**src/rtl/lsu_pkg.sv**
```systemverilog
// Shared definitions for the MEM-stage load/store bus master:
// access size codes, FSM state encoding, byte-enable patterns and
// the op legality check used while the master sits in IDLE.
package lsu_pkg;

    localparam logic [1:0] SZ_WORD = 2'd0;
    localparam logic [1:0] SZ_HALF = 2'd1;
    localparam logic [1:0] SZ_BYTE = 2'd2;
    localparam logic [1:0] SZ_ILL  = 2'd3;

    typedef enum logic [1:0] {
        IDLE = 2'd0,
        REQ  = 2'd1,
        DONE = 2'd2
    } lsu_state_e;

    localparam logic [3:0] BE_WORD    = 4'b1111;
    localparam logic [3:0] BE_HALF_LO = 4'b0011;
    localparam logic [3:0] BE_HALF_HI = 4'b1100;
    localparam logic [3:0] BE_BYTE0   = 4'b0001;

    // An op is legal when its size code exists and the address is
    // naturally aligned for that size.
    function automatic logic opLegal(input logic [2:0] mode, input logic [1:0] addrLo);
        logic ok;
        case (mode[2:1])
            SZ_WORD: ok = (addrLo == 2'b00);
            SZ_HALF: ok = (addrLo[0] == 1'b0);
            SZ_BYTE: ok = 1'b1;
            default: ok = 1'b0;
        endcase
        return ok;
    endfunction

endpackage

```
**src/rtl/lsu_bus_master_if.sv**
```systemverilog
// Data memory bus between the load/store master and the memory slave.
// The slave completes a request in the cycle it raises bus_ready;
// bus_rdata is only meaningful in that cycle.
interface lsu_bus_master_if #(
    parameter int ADDR_W = 32
);
    logic              bus_req;
    logic              bus_we;
    logic [ADDR_W-1:0] bus_addr;
    logic [3:0]        bus_be;
    logic [31:0]       bus_wdata;
    logic              bus_ready;
    logic [31:0]       bus_rdata;

    modport master (
        output bus_req, bus_we, bus_addr, bus_be, bus_wdata,
        input  bus_ready, bus_rdata
    );

    modport slave (
        input  bus_req, bus_we, bus_addr, bus_be, bus_wdata,
        output bus_ready, bus_rdata
    );
endinterface

```
**src/rtl/lsu_lane_unit.sv**
```systemverilog
// Byte-lane datapath for the load/store master. The request side turns
// an op into byte enables plus lane-replicated store data; the load side
// picks the addressed lane out of the read word and extends it.
// Purely combinational; all state lives in the top.
module lsu_lane_unit
    import lsu_pkg::*;
(
    input  logic [2:0]  reqMode,
    input  logic [1:0]  reqAddrLo,
    input  logic [31:0] reqWdata,
    output logic [3:0]  reqBe,
    output logic [31:0] reqLanes,
    input  logic [2:0]  ldMode,
    input  logic [1:0]  ldAddrLo,
    input  logic [31:0] rdata,
    output logic [31:0] ldExt
);

    logic [15:0] halfSel;
    logic [7:0]  byteSel;

    // Byte enables and store lanes for the op being accepted.
    always_comb begin
        reqBe    = 4'b0000;
        reqLanes = 32'h0000_0000;
        case (reqMode[2:1])
            SZ_WORD: begin
                reqBe    = BE_WORD;
                reqLanes = reqWdata;
            end
            SZ_HALF: begin
                reqBe    = reqAddrLo[1] ? BE_HALF_HI : BE_HALF_LO;
                reqLanes = {2{reqWdata[15:0]}};
            end
            SZ_BYTE: begin
                reqBe    = BE_BYTE0 << reqAddrLo;
                reqLanes = {4{reqWdata[7:0]}};
            end
            default: begin
                reqBe    = 4'b0000;
                reqLanes = 32'h0000_0000;
            end
        endcase
    end

    // Select the addressed lane of the read word and sign/zero-extend it.
    always_comb begin
        halfSel = ldAddrLo[1] ? rdata[31:16] : rdata[15:0];
        case (ldAddrLo)
            2'd0:    byteSel = rdata[7:0];
            2'd1:    byteSel = rdata[15:8];
            2'd2:    byteSel = rdata[23:16];
            2'd3:    byteSel = rdata[31:24];
            default: byteSel = 8'h00;
        endcase
        case (ldMode[2:1])
            SZ_HALF: ldExt = {{16{ldMode[0] & halfSel[15]}}, halfSel};
            SZ_BYTE: ldExt = {{24{ldMode[0] & byteSel[7]}}, byteSel};
            default: ldExt = rdata;
        endcase
    end

endmodule

```
**src/rtl/lsu_bus_master.sv**
```systemverilog
// MEM-stage load/store initiator for the multi-cycle data memory bus.
// Accepts one op from the pipeline, rejects misaligned/illegal ops with
// a one-cycle align_err, otherwise issues a single word-aligned bus
// request and stalls the pipeline until the slave answers (DONE cycle)
// or the request times out (bus_err cycle).
// Optional build macro LSU_TRACE_EN: prints a trace line for every
// completing store; logic is identical with or without it.
module lsu_bus_master
    import lsu_pkg::*;
#(
    parameter int TIMEOUT = 255,
    parameter int ADDR_W  = 32
) (
    input  logic              clk,
    input  logic              reset,
    input  logic              op_valid,
    input  logic              op_we,
    input  logic [2:0]        op_mode,
    input  logic [ADDR_W-1:0] op_addr,
    input  logic [31:0]       op_wdata,
    input  logic [31:0]       op_pc,
    output logic              stall,
    output logic              ld_valid,
    output logic [31:0]       ld_data,
    output logic              align_err,
    output logic              bus_err,
    lsu_bus_master_if.master  bus
);

    // Last REQ-cycle count before giving up; unused when TIMEOUT is 0.
    localparam logic [31:0] TO_LAST = 32'(TIMEOUT - 1);

    lsu_state_e        state;
    lsu_state_e        nextState;
    logic              busReq;
    logic              busWe;
    logic [ADDR_W-1:0] busAddr;
    logic [3:0]        busBe;
    logic [31:0]       busWdata;
    logic [31:0]       ldData;
    logic [31:0]       toCnt;
    logic [2:0]        modeR;
    logic [1:0]        addrLoR;

    logic              legal;
    logic              accept;
    logic              alignHit;
    logic              timeoutHit;
    logic [3:0]        reqBe;
    logic [31:0]       reqLanes;
    logic [31:0]       ldExt;

    // op_pc only feeds the optional trace.
    logic              unusedPc;
    assign unusedPc = ^op_pc;

    // Mode and address of the op are captured at accept so the load
    // lane can be extracted even if the pipeline drops op_valid.
    lsu_lane_unit u_lane (
        .reqMode   (op_mode),
        .reqAddrLo (op_addr[1:0]),
        .reqWdata  (op_wdata),
        .reqBe     (reqBe),
        .reqLanes  (reqLanes),
        .ldMode    (modeR),
        .ldAddrLo  (addrLoR),
        .rdata     (bus.bus_rdata),
        .ldExt     (ldExt)
    );

    // Next-state and per-cycle event decode; ready beats timeout in REQ.
    always_comb begin
        nextState  = state;
        accept     = 1'b0;
        alignHit   = 1'b0;
        timeoutHit = 1'b0;
        legal      = opLegal(op_mode, op_addr[1:0]);
        case (state)
            IDLE: begin
                if (op_valid) begin
                    if (legal) begin
                        accept    = 1'b1;
                        nextState = REQ;
                    end else begin
                        alignHit  = 1'b1;
                        nextState = IDLE;
                    end
                end else begin
                    nextState = IDLE;
                end
            end
            REQ: begin
                if (bus.bus_ready) begin
                    nextState = DONE;
                end else if ((TIMEOUT != 0) && (toCnt == TO_LAST)) begin
                    timeoutHit = 1'b1;
                    nextState  = IDLE;
                end else begin
                    nextState = REQ;
                end
            end
            DONE: begin
                nextState = IDLE;
            end
            default: begin
                nextState = IDLE;
            end
        endcase
    end

    // State register.
    always_ff @(posedge clk) begin
        if (reset) begin
            state <= IDLE;
        end else begin
            state <= nextState;
        end
    end

    // Bus request registers: loaded at accept, held through REQ, request
    // dropped on ready or timeout.
    always_ff @(posedge clk) begin
        if (reset) begin
            busReq   <= 1'b0;
            busWe    <= 1'b0;
            busAddr  <= '0;
            busBe    <= 4'b0000;
            busWdata <= 32'h0000_0000;
            modeR    <= 3'b000;
            addrLoR  <= 2'b00;
        end else if (accept) begin
            busReq   <= 1'b1;
            busWe    <= op_we;
            busAddr  <= {op_addr[ADDR_W-1:2], 2'b00};
            busBe    <= reqBe;
            busWdata <= op_we ? reqLanes : 32'h0000_0000;
            modeR    <= op_mode;
            addrLoR  <= op_addr[1:0];
        end else if (state == REQ && (bus.bus_ready || timeoutHit)) begin
            busReq   <= 1'b0;
        end
    end

    // Wait-cycle counter: counts REQ cycles without ready, cleared on accept.
    always_ff @(posedge clk) begin
        if (reset) begin
            toCnt <= 32'd0;
        end else if (accept) begin
            toCnt <= 32'd0;
        end else if (state == REQ && !bus.bus_ready) begin
            toCnt <= timeoutHit ? 32'd0 : toCnt + 32'd1;
        end
    end

    // Load result register, captured when the slave returns the word.
    always_ff @(posedge clk) begin
        if (reset) begin
            ldData <= 32'h0000_0000;
        end else if (state == REQ && bus.bus_ready && !busWe) begin
            ldData <= ldExt;
        end
    end

`ifdef LSU_TRACE_EN
    // Trace every store as the slave accepts it.
    always_ff @(posedge clk) begin
        if (!reset && state == REQ && bus.bus_ready && busWe) begin
            $display("%d@%08h: *%08h <= %08h be=%b", $time, op_pc, busAddr, busWdata, busBe);
        end
    end
`endif

    assign bus.bus_req   = busReq;
    assign bus.bus_we    = busWe;
    assign bus.bus_addr  = busAddr;
    assign bus.bus_be    = busBe;
    assign bus.bus_wdata = busWdata;

    assign ld_data   = ldData;
    assign ld_valid  = !reset && (state == DONE) && !busWe;
    assign align_err = !reset && alignHit;
    assign bus_err   = !reset && timeoutHit;
    assign stall     = op_valid && legal && (state != DONE) && !timeoutHit;

endmodule

```
**src/flat_wrapper.sv**
```systemverilog
// flat-port wrapper written by rule: the top's interface ports become plain ports
module lsu_bus_master_flat import lsu_pkg::*;
#(
    parameter int TIMEOUT = 255,
    parameter int ADDR_W  = 32
)
  (clk, reset, op_valid, op_we, op_mode, op_addr, op_wdata, op_pc, stall, ld_valid, ld_data, align_err, bus_err, bus_bus_req, bus_bus_we, bus_bus_addr, bus_bus_be, bus_bus_wdata, bus_bus_ready, bus_bus_rdata);
  lsu_bus_master_if #(.ADDR_W(ADDR_W)) bus_i ();
  input  logic clk;
  input  logic reset;
  input  logic op_valid;
  input  logic op_we;
  input  logic [2:0] op_mode;
  input  logic [ADDR_W-1:0] op_addr;
  input  logic [31:0] op_wdata;
  input  logic [31:0] op_pc;
  output logic stall;
  output logic ld_valid;
  output logic [31:0] ld_data;
  output logic align_err;
  output logic bus_err;
  output wire logic [$bits(bus_i.bus_req)-1:0] bus_bus_req;
  output wire logic [$bits(bus_i.bus_we)-1:0] bus_bus_we;
  output wire logic [$bits(bus_i.bus_addr)-1:0] bus_bus_addr;
  output wire logic [$bits(bus_i.bus_be)-1:0] bus_bus_be;
  output wire logic [$bits(bus_i.bus_wdata)-1:0] bus_bus_wdata;
  input wire logic [$bits(bus_i.bus_ready)-1:0] bus_bus_ready;
  input wire logic [$bits(bus_i.bus_rdata)-1:0] bus_bus_rdata;
  assign bus_bus_req = bus_i.bus_req;
  assign bus_bus_we = bus_i.bus_we;
  assign bus_bus_addr = bus_i.bus_addr;
  assign bus_bus_be = bus_i.bus_be;
  assign bus_bus_wdata = bus_i.bus_wdata;
  assign bus_i.bus_ready = bus_bus_ready;
  assign bus_i.bus_rdata = bus_bus_rdata;
  lsu_bus_master #(.TIMEOUT(TIMEOUT), .ADDR_W(ADDR_W)) u_core (.clk(clk), .reset(reset), .op_valid(op_valid), .op_we(op_we), .op_mode(op_mode), .op_addr(op_addr), .op_wdata(op_wdata), .op_pc(op_pc), .stall(stall), .ld_valid(ld_valid), .ld_data(ld_data), .align_err(align_err), .bus_err(bus_err), .bus(bus_i));
endmodule
```
**config.mk**
```make
export PLATFORM = asap7
export DESIGN_NAME = lsu_bus_master_flat
export DESIGN_NICKNAME = d
export VERILOG_FILES = /design/src/rtl/lsu_pkg.sv /design/src/rtl/lsu_bus_master_if.sv /design/src/rtl/lsu_lane_unit.sv /design/src/rtl/lsu_bus_master.sv /design/src/flat_wrapper.sv
export SDC_FILE = /design/constraint.sdc
export NUM_CORES = 1
export LEC_CHECK = 0
export BUFFER_PORTS_ARGS = -buffer_cell BUFx3_ASAP7_75t_R
export CAP_MARGIN = 20
export CORE_MARGIN = 1.2
export CORE_UTILIZATION = 30
export CORNER = BC
export CTS_CLUSTER_SIZE = 20
export DETAILED_ROUTE_END_ITERATION = 10
export SLEW_MARGIN = 15
export SYNTH_ARGS = -nofsm -noshare
export SYNTH_HDL_FRONTEND = slang
export SYNTH_SLANG_ARGS = --single-unit
```
**constraint.sdc**
```tcl
# times in ps, capacitances in fF
create_clock -name clk -period 210 [get_ports clk]
set_input_delay 21 -clock clk [delete_from_list [all_inputs] [get_ports clk]]
set_output_delay 21 -clock clk [all_outputs]
set_load 1 [all_outputs]
```
## After elaboration in Yosys (flattened, before gate mapping)

Cells that the tools add are included.

| cells by class | value |
|---|---|
| add/sub/neg operators | 1 |
| equal/unequal tests | 11 |
| shift operators | 1 |
| muxes and demuxes | 25 |
| bitwise logic cells | 3 |
| reduce and logical (&&, ||, !) cells | 22 |

Operator list:

| cell | count |
|---|---|
| 32-bit case mux with 3 select lines | 1 |
| 32-bit 2-to-1 mux | 2 |
| 32-bit case mux with 2 select lines | 1 |
| 32-bit by 1-bit adder with 32-bit output (second input constant) | 1 |
| 32-bit by 8-bit == test with 1-bit output (second input constant) | 1 |
| 8-bit case mux with 4 select lines | 1 |
| 16-bit 2-to-1 mux | 1 |
| 1-bit 2-to-1 mux | 14 |
| 4-bit case mux with 3 select lines | 1 |
| 1-bit logical AND | 11 |
| 2-bit == test (second input constant) | 5 |
| 2-bit by 1-bit == test with 1-bit output (second input constant) | 4 |
| 2-bit zero test | 4 |
| 1-bit zero test | 4 |
| 4-bit 2-to-1 mux | 1 |
| 2-bit case mux with 2 select lines | 1 |
| 1-bit by 2-bit left shift with 4-bit output (first input constant) | 1 |
| 1-bit case mux with 3 select lines | 1 |
| 1-bit bitwise AND | 2 |
| 2-bit 2-to-1 mux | 1 |
| 2-bit != test (second input constant) | 1 |
| 2-bit nonzero test | 1 |
| 2-bit OR reduction | 1 |
| 1-bit logical OR | 1 |
| 1-bit inverter | 1 |

| word-level totals | value |
|---|---|
| register bits | 139 |
| input port bits | 136 |
| logic and storage cells | 73 |

## Logic depth before layout (Yosys ltp)

Gate-level depths: netlist of run 1.

| logic depth | value |
|---|---|
| depth in word-level cells | 8 |
| depth in mapped cells | 7 |

## Modules after synthesis

A second synthesis of run 1 with hierarchy kept.

| second synthesis, totals | value |
|---|---|
| cells, all modules | 838 |
| area, all modules | 104.160 µm² |

By module, submodules not included:

| module | instances | cells an instance | area each (µm²) |
|---|---|---|---|
| lsu_bus_master | 1 | 649 | 85.585 |
| lsu_lane_unit | 1 | 189 | 18.575 |

## Least setup slack after synthesis of run 1

Ideal clock, no wire load.

| timing | value |
|---|---|
| kind | flip-flop to flip-flop |
| start point | register u_core.toCnt[4] |
| end point | register u_core.toCnt[31] |
| library setup time | 14.9 ps |
| data arrival time | 203.3 ps |
| data required time | 195.1 ps |
| slack | -8.2 ps |
| stages on the path, launching flop included | 7 |
| buffers on the path | 1 |
| period minus slack after synthesis | 218.2 ps |
| cells stage by stage | DFFHQNx1 OR4x1 BUFx6f OR4x2 OR5x1 XOR2x2 AND2x4 |

| between the ends | value |
|---|---|
| cells in the longest elaborated chain, start to end | 5 |

RTL lines:

| what | RTL line | source |
|---|---|---|
| start, declared | lsu_bus_master.sv:41 | `logic [31:0] toCnt;` |
| start signal, assigned | lsu_bus_master.sv:151 | `toCnt <= timeoutHit ? 32'd0 : toCnt + 32'd1;` |
| parallel branches: the longest is 4 deep, another holds 32-bit by 1-bit adder with 32-bit output | - |  |
| 32-bit 2-to-1 mux * | lsu_bus_master.sv:151 |  |

Every way passes the cells marked *.
A chain may end at the register's enable or synchronous reset.

## Final worst setup path of run 1

| timing | value |
|---|---|
| start point | register u_core.toCnt[28] |
| end point | output port stall |

| between the ends | value |
|---|---|
| cells in the longest elaborated chain, start to end | 6 |

RTL lines:

| what | RTL line | source |
|---|---|---|
| 32-bit by 8-bit == test with 1-bit output | lsu_bus_master.sv:95 | `end else if ((TIMEOUT != 0) && (toCnt == TO_LAST)) begin` |
| 1-bit 2-to-1 mux | lsu_bus_master.sv:95 |  |
| 1-bit 2-to-1 mux | lsu_bus_master.sv:93 | `if (bus.bus_ready) begin` |
| 1-bit 2-to-1 mux | lsu_bus_master.sv:78 | `case (state)` |
| 1-bit zero test | lsu_bus_master.sv:183 | `assign stall = op_valid && legal && (state != DONE) && !timeoutHit;` |
| 1-bit logical AND | lsu_bus_master.sv:183 |  |
| end, declared | flat_wrapper.sv:17 | `output logic stall;` |

Every way passes these cells.

==> impl_metrics.yaml, run 1 <==
floorplanning:
  fp.coreArea_um2: 320
  die_w_um: 20.4
  fp-row-count: 66
  pin_count: 242
  dieArea_um2: 417
  start_util_pct: 30.4
  die_h_um: 20.4
power_and_ir_drop:
  power_frac_seq_pct: 38.2
  comb_power_share_pct: 16.2
  p_clk_share_pct: 45.6
  irDropWorstVdd_mv: 8.11
  p_sw_share_pct: 22.5
  p_switching_mw: 0.627
  intPower_mw: 2.15
  power_mw: 2.78
  power.density_nw_per_um2: 19000
  leakage_nw: 101
yosys:
  synth.area.top_cells: "DFFHQNx1 42%, AO22x1 7.9%, INVx1 5.2%, AO21x1 4.5%, AND2x2 4.3%"
  synth_ff_type: "DFFHQNx1"
  synthArstFlopShare_pct: 0
  synth.top_cell.area_share_pct: 41.6
  ys_warn_count: 1
  synth-seq-area-share_pct: 41.6
  synth.largest_area_cell: "DFFHQNx1"
  synth.ff_latch_count: 139
  ys_types: 39
  netlist_area_um2: 97.5
  synth.most_common_cell: "DFFHQNx1"
  synth_commonest_cells: "139 x DFFHQNx1, 115 x INVx1, 59 x AO22x1"
  avgSynthCellArea_um2: 0.132
  synth_cells: 739
finish:
  area_growth_pct: 50.0
  fin_cells: 1371
  num_antenna_cells: 0
  layout-drive-gt1-share_pct: 57.5
  fin_nets: 1362
drt:
  drtIter0Drc: 230
  m2_length_um: 1060
  wl_m4_um: 319
  dr.pass1.iters: 4
  drc: 0
  routedWlPerCell_um: 2.06
  wl_m3_um: 1320
  wl_um: 2820
  num_vias: 8995
  avgViaCountPerCell: 6.56
  ant_nets: 0
sta:
  fin_skew_ps: 5.20
  fmax_mhz: 4000
  max_slew_margin_pct: 78.2
  finalCritPeriodShare_pct: 119
  rsz0062_at_grt: "true"
  worst_slack_ps: -40.1
  layout_min_cycle_time_ps: 250
  fin_tns_setup_ps: -79.4
  hold_viol: 0
  finalSetupViolCount: 2
  drv_slew: 0
  worst_slew_pin_slew_ps: 69.8
clock_tree:
  cts_tree: "done"
  cts-root-buf: "BUFx4"
  clock_path_buffers: 2
  numCtsBuffers: 17
  htree_num_levels: 4
  clock_sinks: 139
  path_clk_slew_ps: 12
  clock_latency_ps: 64
placement:
  placedCellCount: 1083
  dp_hpwl_um: 1920
  port_buffers: 207
  dp_slack_ps: -2.77
  gp_congestion: 0.539
outcome:
  violations: "setup timing"
  status: "finished with violations"
setup_path:
  cp_max_fo: 2
  cp.arrival_ps: 229
  r2r-end: "u_core.toCnt[31]"
  required_ps: 189
  rr_worst_depth: 6
  critPathKind: "reg -> out"
  end_kind: "output pin"
  reg2reg_slack_ps: 1
  start_kind: "flip-flop"
  r2r_start: "u_core.toCnt[6]"
global_route:
  grt_start_max_net_pins: 48
  grt_pass1_vias: 8477
  grt_pass1_wl_um: 4280
  grt_overflow_total: 0
  grtUsageTotal_pct: 8.05
min_path:
  hold_path.startpoint: "bus_bus_rdata[7]"
  hold_depth: 5
  worstHoldPathType: "in -> reg"
  hold-path-endpoint: "u_core.ld_data[7]"
flow_run:
  max_cap_violations: 0
[timing repair]
item | CTS | global route
setup endpoints to repair | 2 | 46
pin swaps | 9 | 11
gates cloned | 0 | 1
resized for setup | 5 | 6
hold buffers | 226 | 15
endpoints found under the hold margin | 105 | 16
setup buffers | 11 | 4
[logic make-up after synthesis]
family	count (synthesis)	synth area share, %
AND/OR/NAND/NOR	159	15.3
buffers and inverters	170	9.64
XOR/XNOR	23	3.78
other	1	0.0448
flip-flops	139	41.6
AO/OA/AOI/OAI	247	29.7
[metal layers]
metal  up-vias  global-route usage [%]  part of all wire (%)
M1        3596                       -                     -
M5           0                    2.61                   4.4
M3         547                    15.4                    47
M2        4724                    17.3                    38
M7           -                       0                     0
M6           0                       0                     0
M4         128                    4.22                    11
[flip-flops by register name (all words and copies together), names as in the netlist, 2 cells and up]
| register | flops |
|---|---|
| u_core.modeR | 3 |
| u_core.bus.bus_be | 4 |
| u_core.ld_data | 32 |
| u_core.bus.bus_wdata | 32 |
| u_core.bus.bus_addr | 30 |
| u_core.toCnt | 32 |
| u_core.state | 2 |
| u_core.addrLoR | 2 |
[layout by cell type (no fill, tap or decap), types with 9 or more instances in the layout]
cell / instances
AOI21x1: 12
AO22x1: 59
BUFx10: 16
BUFx3: 273
OR3x1: 20
AO32x1: 32
OA211x2: 23
OA21x2: 39
OR2x2: 12
AO21x1: 50
AND4x1: 9
XOR2x2: 20
OR4x1: 22
AND2x2: 48
AND3x1: 13
DFFHQNx1: 136
INVx1: 114
BUFx2: 243
OR5x1: 9
[metrics by stage]
stage	area (um2)	hold WS, ps	util [%]
6_report	146	2.94	45.7
5_1_grt	146	0.0358	45.7
4_1_cts	145	-14.8	45.1
3_5_place_dp	121	34.5	37.7
3_3_place_gp	121	34.3	37.7
2_1_floorplan	97.6	23.1	-
[power by group through the flow]
stage | logic (mW) | registers [mW] | clock network [mW]
3_5_place_dp | 0.346 | 1.09 | 0
5_1_grt | 0.470 | 1.06 | 1.32
2_1_floorplan | 0.207 | 1.09 | 0
4_1_cts | 0.439 | 1.06 | 1.29
3_3_place_gp | 0.345 | 1.09 | 0
6_report | 0.450 | 1.06 | 1.27
[critical path, stage by stage, from the launching register on]
cell and delay [ps]:
DFFHQNx1 40, AND4x1 24, AND5x1 27, AND4x2 29, NAND2x1 6, OA211x2 26
BUFx3 14
[cell type report]
cell class / count / area, um2
Fill cell: 1558 / 174
Multi-Input combinational cell: 429 / 47.6
Timing Repair Buffer: 521 / 42.6
Sequential cell: 139 / 40.6
Clock buffer: 28 / 6.20
Inverter: 116 / 5.10
Tap cell: 132 / 3.85
Clock inverter: 4 / 0.321
Tie cell: 2 / 0.0875
[how the worst max path moves through the flow]
stage,from,end,slack [ps],cells past startpoint
after floorplan,u_core.toCnt[1],u_core.toCnt[28],-6,7
after global placement,u_core.toCnt[12],u_core.toCnt[31],-2,5
after detailed placement,u_core.toCnt[12],u_core.toCnt[31],-3,5
after CTS,u_core.toCnt[26],stall,-46,6
after global routing,u_core.toCnt[28],stall,-52,6
final,u_core.toCnt[28],stall,-40,6
(Power assumes the default switching activity.)
==> run 2: changes to the inputs <==
--- a/config.mk
+++ b/config.mk
@@ -5,13 +5,13 @@
 export SDC_FILE = /design/constraint.sdc
 export NUM_CORES = 1
 export LEC_CHECK = 0
-export BUFFER_PORTS_ARGS = -buffer_cell BUFx3_ASAP7_75t_R
 export CAP_MARGIN = 20
 export CORE_MARGIN = 1.2
 export CORE_UTILIZATION = 30
 export CORNER = BC
 export CTS_CLUSTER_SIZE = 20
 export DETAILED_ROUTE_END_ITERATION = 10
+export DONT_BUFFER_PORTS = 1
 export SLEW_MARGIN = 15
 export SYNTH_ARGS = -nofsm -noshare
 export SYNTH_HDL_FRONTEND = slang
==> run 2 against run 1 <==
  * The flow still finishes with violations (setup timing)
  * Highest routed layer unchanged
  * Clock skew fell by 0.76 ps
  * Worst setup slack lost 0.36 ps
  * Combinational power is 12% lower
  * Clock-buffer cell count shrank 8
==> impl_metrics.yaml, run 2 (synthesized netlist as in run 1, its figures left out) <==
outcome:
  status: "finished with violations"
  violations: "setup timing"
sta:
  fin_tns_setup_ps: -68.6
  fin_skew_ps: 4.44
  max_slew_margin_pct: 73.8
  fmax_mhz: 3990
  holdWs_ps: 2.23
  drv_slew: 0
  rsz0062_at_grt: "true"
  hold_viol: 0
  finalCritPeriodShare_pct: 119
  worst_slack_ps: -40.4
  layout_min_cycle_time_ps: 250
  worst_slew_pin_slew_ps: 83.9
  finalSetupViolCount: 2
clock_tree:
  clock_path_buffers: 2
  htree_num_levels: 4
  cts-root-buf: "BUFx4"
  clock_sinks: 139
  clock_latency_ps: 65
  numCtsBuffers: 17
  path_clk_slew_ps: 14
  cts_tree: "done"
min_path:
  hold_depth: 5
  hold-path-endpoint: "u_core.ld_data[12]"
  hold_path.startpoint: "bus_bus_rdata[12]"
  worstHoldPathType: "in -> reg"
floorplanning:
  start_util_pct: 30.4
  fp.coreArea_um2: 320
  fp-row-count: 66
  pin_count: 242
  die_h_um: 20.4
  die_w_um: 20.4
  dieArea_um2: 417
global_route:
  grtUsageTotal_pct: 7.41
  grt_overflow_total: 0
  grt_pass1_wl_um: 3850
  grt_pass1_vias: 7362
  grt_start_max_net_pins: 46
finish:
  layout-drive-gt1-share_pct: 53.5
  layout_commonest_cell: "BUFx2"
  final_cell_mix: "352 x BUFx2, 137 x DFFHQNx1, 115 x INVx1, 61 x BUFx3, 59 x AO22x1"
  fin_nets: 1260
  area_growth_pct: 39.4
  num_antenna_cells: 0
  postLayoutCellArea_um2: 136
  nFillCells: 1470
  fin_cells: 1269
power_and_ir_drop:
  power_frac_seq_pct: 40.0
  p_sw_share_pct: 26.2
  p_switching_mw: 0.696
  power.density_nw_per_um2: 19500
  intPower_mw: 1.96
  irDropWorstVdd_mv: 7.80
  p_clk_share_pct: 45.1
  comb_power_share_pct: 14.9
  leakage_nw: 88.8
drt:
  ant_nets: 0
  drtIter0Drc: 152
  dr.pass1.iters: 4
  wl_um: 2900
  avgViaCountPerCell: 6.95
  routedWlPerCell_um: 2.28
  drc: 0
  num_vias: 8821
setup_path:
  r2r-end: "u_core.toCnt[31]"
  r2r_start: "u_core.toCnt[5]"
  critPathKind: "reg -> out"
  start_kind: "flip-flop"
  end_kind: "output pin"
  cp.arrival_ps: 229
  required_ps: 189
  cp_max_fo: 5
  reg2reg_slack_ps: 2
  rr_worst_depth: 6
placement:
  placedCellCount: 872
  placed_area_um2: 102
  port_buffers: 0
  dp_hpwl_um: 1800
  gp_congestion: 0.556
flow_run:
  max_cap_violations: 0
==> run 2: changes by cell type in the layout (fill, tap and decap cells not counted), moves of 2 or more <==
| cell | previous run | this run |
|---|---|---|
| CKINVDCx6p67 | 0 | 2 |
| BUFx3 | 273 | 61 |
| INVx6 | 0 | 4 |
| BUFx2 | 243 | 352 |
| CKINVDCx5p33 | 0 | 2 |
| BUFx12 | 3 | 0 |
| BUFx4f | 2 | 0 |
==> run 2: worst max path at each step <==
stage / from / to / slack, ps / cells past startpoint
floorplan: u_core.toCnt[1] / u_core.toCnt[28] / -6 / 7
global placement: u_core.toCnt[12] / u_core.toCnt[31] / 1 / 5
detailed placement: u_core.toCnt[1] / u_core.toCnt[25] / 0.4 / 6
CTS: u_core.toCnt[16] / stall / -44 / 6
global route: u_core.toCnt[16] / stall / -49 / 6
finish: u_core.toCnt[28] / stall / -40 / 5
==> run 2: what timing repair did <==
action	in CTS	in global routing
gates cloned	0	2
endpoints found under the hold margin	114	68
gates resized for setup	1	3
setup endpoints to repair	2	19
setup buffers	5	7
hold buffers	184	167
pin swaps	3	9
==> run 2: power by group through the flow <==
stage / clock network [mW] / registers [mW] / logic (mW)
6_report: 1.19 / 1.06 / 0.395
5_1_grt: 1.24 / 1.06 / 0.412
4_1_cts: 1.21 / 1.06 / 0.321
3_5_place_dp: 0 / 1.09 / 0.224
3_3_place_gp: 0 / 1.09 / 0.224
2_1_floorplan: 0 / 1.09 / 0.207
==> run 2: layout make-up <==
class	instances	area, um2	share of cell area (%)
clock buffers	20	4.68	3.44
clock inverters	12	2.20	1.62
inverters	116	5.09	3.74
multi-input cells	429	47.6	35.0
flip-flops and latches	139	40.6	29.8
well taps	132	3.85	2.83
tie cells	2	0.0875	0.0643
repair buffers	419	31.9	23.5
==> run 2: layer usage <==
metal / track usage (%) / vias up / wire length, um
M1: - / 3392 / -
M2: 15.8 / 4618 / 974
M3: 13.4 / 669 / 1360
M4: 4.24 / 142 / 398
M5: 3.08 / 0 / 166
M6: 0 / 0 / 0
M7: 0 / - / 0
==> run 2: worst max-delay path, cell delays in order (launching register included) <==
cell      delay, ps
DFFHQNx1         40
AND4x1           24
AND5x1           32
AND4x2           33
NAND2x1           7
OA211x2          28
==> run 2: metrics by stage <==
step | setup WS (ps) | total power, mW | util (%)
final | -40.4 | 2.65 | 42.4
after global routing | -49.2 | 2.71 | 42.4
after CTS | -43.6 | 2.59 | 38.4
after detailed placement | 0.418 | 1.32 | 31.9
after global placement | 1.04 | 1.32 | 31.9
after floorplan | -6.28 | 1.30 | -
==> run 3: changes to the inputs <==
--- a/config.mk
+++ b/config.mk
@@ -5,6 +5,7 @@
 export SDC_FILE = /design/constraint.sdc
 export NUM_CORES = 1
 export LEC_CHECK = 0
+export ABC_AREA = 1
 export CAP_MARGIN = 20
 export CORE_MARGIN = 1.2
 export CORE_UTILIZATION = 30
==> run 3 against run 2 <==
  * First-iteration DRC count fell by 0.66%
  * Largest cell class unchanged
  * Combinational power increased by 5%
  * Via count increased by 7.6%
  * Clock-buffer cell count up 5
  * Critical endpoint is now bus_err
  * Fmax increased by 12%
  * Largest power group unchanged
  * Core utilization increased by 0.91 points
  * Critical path type unchanged
  * Worst setup slack improved by 26 ps
  * Sequential power is essentially flat
  * Hold slack gained 0.63 ps
  * The flow still finishes with violations (setup timing)
==> impl_metrics.yaml, run 3 <==
outcome:
  status: "finished with violations"
  violations: "setup timing"
sta:
  max_slew_margin_pct: 64.5
  finalSetupViolCount: 2
  fin_skew_ps: 4.19
  finalCritPeriodShare_pct: 107
  layout_min_cycle_time_ps: 224
  rsz0062_at_grt: "true"
  worst_slew_pin_slew_ps: 114
  fmax_mhz: 4460
  hold_viol: 0
  fin_tns_setup_ps: -23.9
  worst_slack_ps: -14.2
  drv_slew: 0
finish:
  layout-drive-gt1-share_pct: 44.3
  fin_util_pct: 43.3
  register_area_um2: 40.6
  fin_nets: 1422
  postLayoutCellArea_um2: 149
  layout_commonest_cell: "BUFx2"
  final_cell_mix: "404 x BUFx2, 168 x INVx1, 135 x DFFHQNx1, 70 x NOR2x1, 57 x NAND2x1"
  area_growth_pct: 40.7
  num_antenna_cells: 0
  multiInputGateArea_um2: 54.2
  nFillCells: 1483
drt:
  dr.pass1.iters: 4
  wl_m4_um: 385
  routedWlPerCell_um: 2.21
  drtIter0Drc: 151
  wl_m3_um: 1550
  wl_um: 3170
  ant_nets: 0
  m2_length_um: 1090
  avgViaCountPerCell: 6.61
  drc: 0
  num_vias: 9489
yosys:
  synth_xor_area_share_pct: 0.911
  synth-seq-area-share_pct: 38.4
  synthArstFlopShare_pct: 0
  synth-compound-area-share_pct: 28.8
  synth_ff_type: "DFFHQNx1"
  ys_warn_count: 1
  yosys.area_share.simple_pct: 21.2
  synthAdderAreaFrac_pct: 0
  synth.top_cell.area_share_pct: 38.4
  synth.most_common_cell: "INVx1"
  synth_comb_area_leader: "compound AO/OA/AOI/OAI gates"
  synth.area.top_cells: "DFFHQNx1 38%, INVx1 7.0%, AOI21x1 6.0%, NOR2x1 5.9%, NAND2x1 4.8%"
  synth_cells: 844
  synth_commonest_cells: "170 x INVx1, 139 x DFFHQNx1, 71 x NOR2x1"
  synth.largest_area_cell: "DFFHQNx1"
  avgSynthCellArea_um2: 0.125
  ys_types: 32
  synth.ff_latch_count: 139
  netlist_area_um2: 106
clock_tree:
  clock_latency_ps: 63
  clock_sinks: 139
  path_clk_slew_ps: 12
  clock_path_buffers: 2
  htree_num_levels: 4
  cts_tree: "done"
  numCtsBuffers: 17
  cts-root-buf: "BUFx4"
setup_path:
  cp.arrival_ps: 203
  cp_max_fo: 3
  critPathKind: "reg -> out"
  r2r-end: "u_core.toCnt[31]"
  end_kind: "output pin"
  r2r_start: "u_core.toCnt[3]"
  reg2reg_slack_ps: 5
  required_ps: 189
  rr_worst_depth: 9
  start_kind: "flip-flop"
min_path:
  hold_depth: 5
  hold-path-endpoint: "u_core.ld_data[14]"
  worstHoldPathType: "in -> reg"
  hold_path.startpoint: "bus_bus_rdata[14]"
floorplanning:
  fp-row-count: 68
  dieArea_um2: 448
  start_util_pct: 30.8
  die_w_um: 21.2
  fp.coreArea_um2: 343
  die_h_um: 21.2
  pin_count: 242
global_route:
  grt_overflow_total: 0
  grt_start_max_net_pins: 39
  grt_pass1_wl_um: 4340
  grtUsageTotal_pct: 7.53
  grt_pass1_vias: 8236
power_and_ir_drop:
  irDropWorstVdd_mv: 10.0
  leakage_nw: 91.6
  power.density_nw_per_um2: 18700
placement:
  placed_area_um2: 110
  dp_hpwl_um: 2010
  gp_congestion: 0.568
  port_buffers: 0
flow_run:
  max_cap_violations: 0
run 3: layout make-up:
| cell class | instances | share of cell area, % |
|---|---|---|
| inverter | 172 | 5.12 |
| clock inverter | 7 | 0.432 |
| tap | 136 | 2.67 |
| multi-input combinational | 486 | 36.4 |
| tie | 2 | 0.0588 |
| timing repair buffer | 468 | 23.9 |
| sequential | 139 | 27.3 |
| clock buffer | 25 | 4.05 |
run 3: logic make-up after synthesis:
family / after synthesis
compound gates: 251
xor+xnor: 6
buf+inv: 218
flops: 139
other cells: 1
simple gates: 229
run 3: how the worst max path moves through the flow:
stage	startpoint	endpoint
after floorplan	u_core.state[1]	u_core.ld_data[13]
after global placement	u_core.state[0]	u_core.ld_data[14]
after detailed placement	u_core.state[0]	u_core.ld_data[14]
after CTS	u_core.toCnt[2]	bus_err
after global routing	u_core.toCnt[1]	bus_err
final	u_core.toCnt[3]	bus_err
run 3: what timing repair did:
action	CTS	global route
hold endpoints to repair	124	107
pin swaps	3	5
endpoints found under the setup margin	2	24
hold buffers	207	197
gates resized for setup	6	8
setup buffers	19	3
run 3: report_power, final:
part / total [mW] / internal (mW) / switching, mW
registers: 1.07 / 1.05 / 0.0174
logic: 0.413 / 0.206 / 0.208
clock network: 1.30 / 0.842 / 0.459
run 3: through the flow:
stage / instances / power, mW / hold slack (ps) / worst slack [ps]
4_1_cts: 1235 / 2.69 / -28.2 / -16.2
3_5_place_dp: 978 / 1.32 / 22.1 / 8.33
5_1_grt: 1435 / 2.83 / 0.794 / -22.1
6_report: 1435 / 2.78 / 2.86 / -14.2
3_3_place_gp: 978 / 1.32 / 21.7 / 7.96
2_1_floorplan: 845 / 1.29 / 21.2 / 1.90
run 3: metal layers:
layer / up-vias / global-route usage (%) / part of all wire (%)
M1: 3664 / - / -
M2: 4960 / 16.0 / 34
M3: 719 / 14.5 / 49
M4: 144 / 3.97 / 12
M5: 2 / 2.39 / 4.6
M6: 0 / 0 / 0
M7: - / 0 / 0
run 3: worst max-delay path, cell delays in order, from the launching register on:
cell and delay [ps]:
DFFHQNx1 40, NOR2x1 14, AND3x1 21, NAND2x1 7, OR4x2 32, NOR2x1 8
AND2x2 17
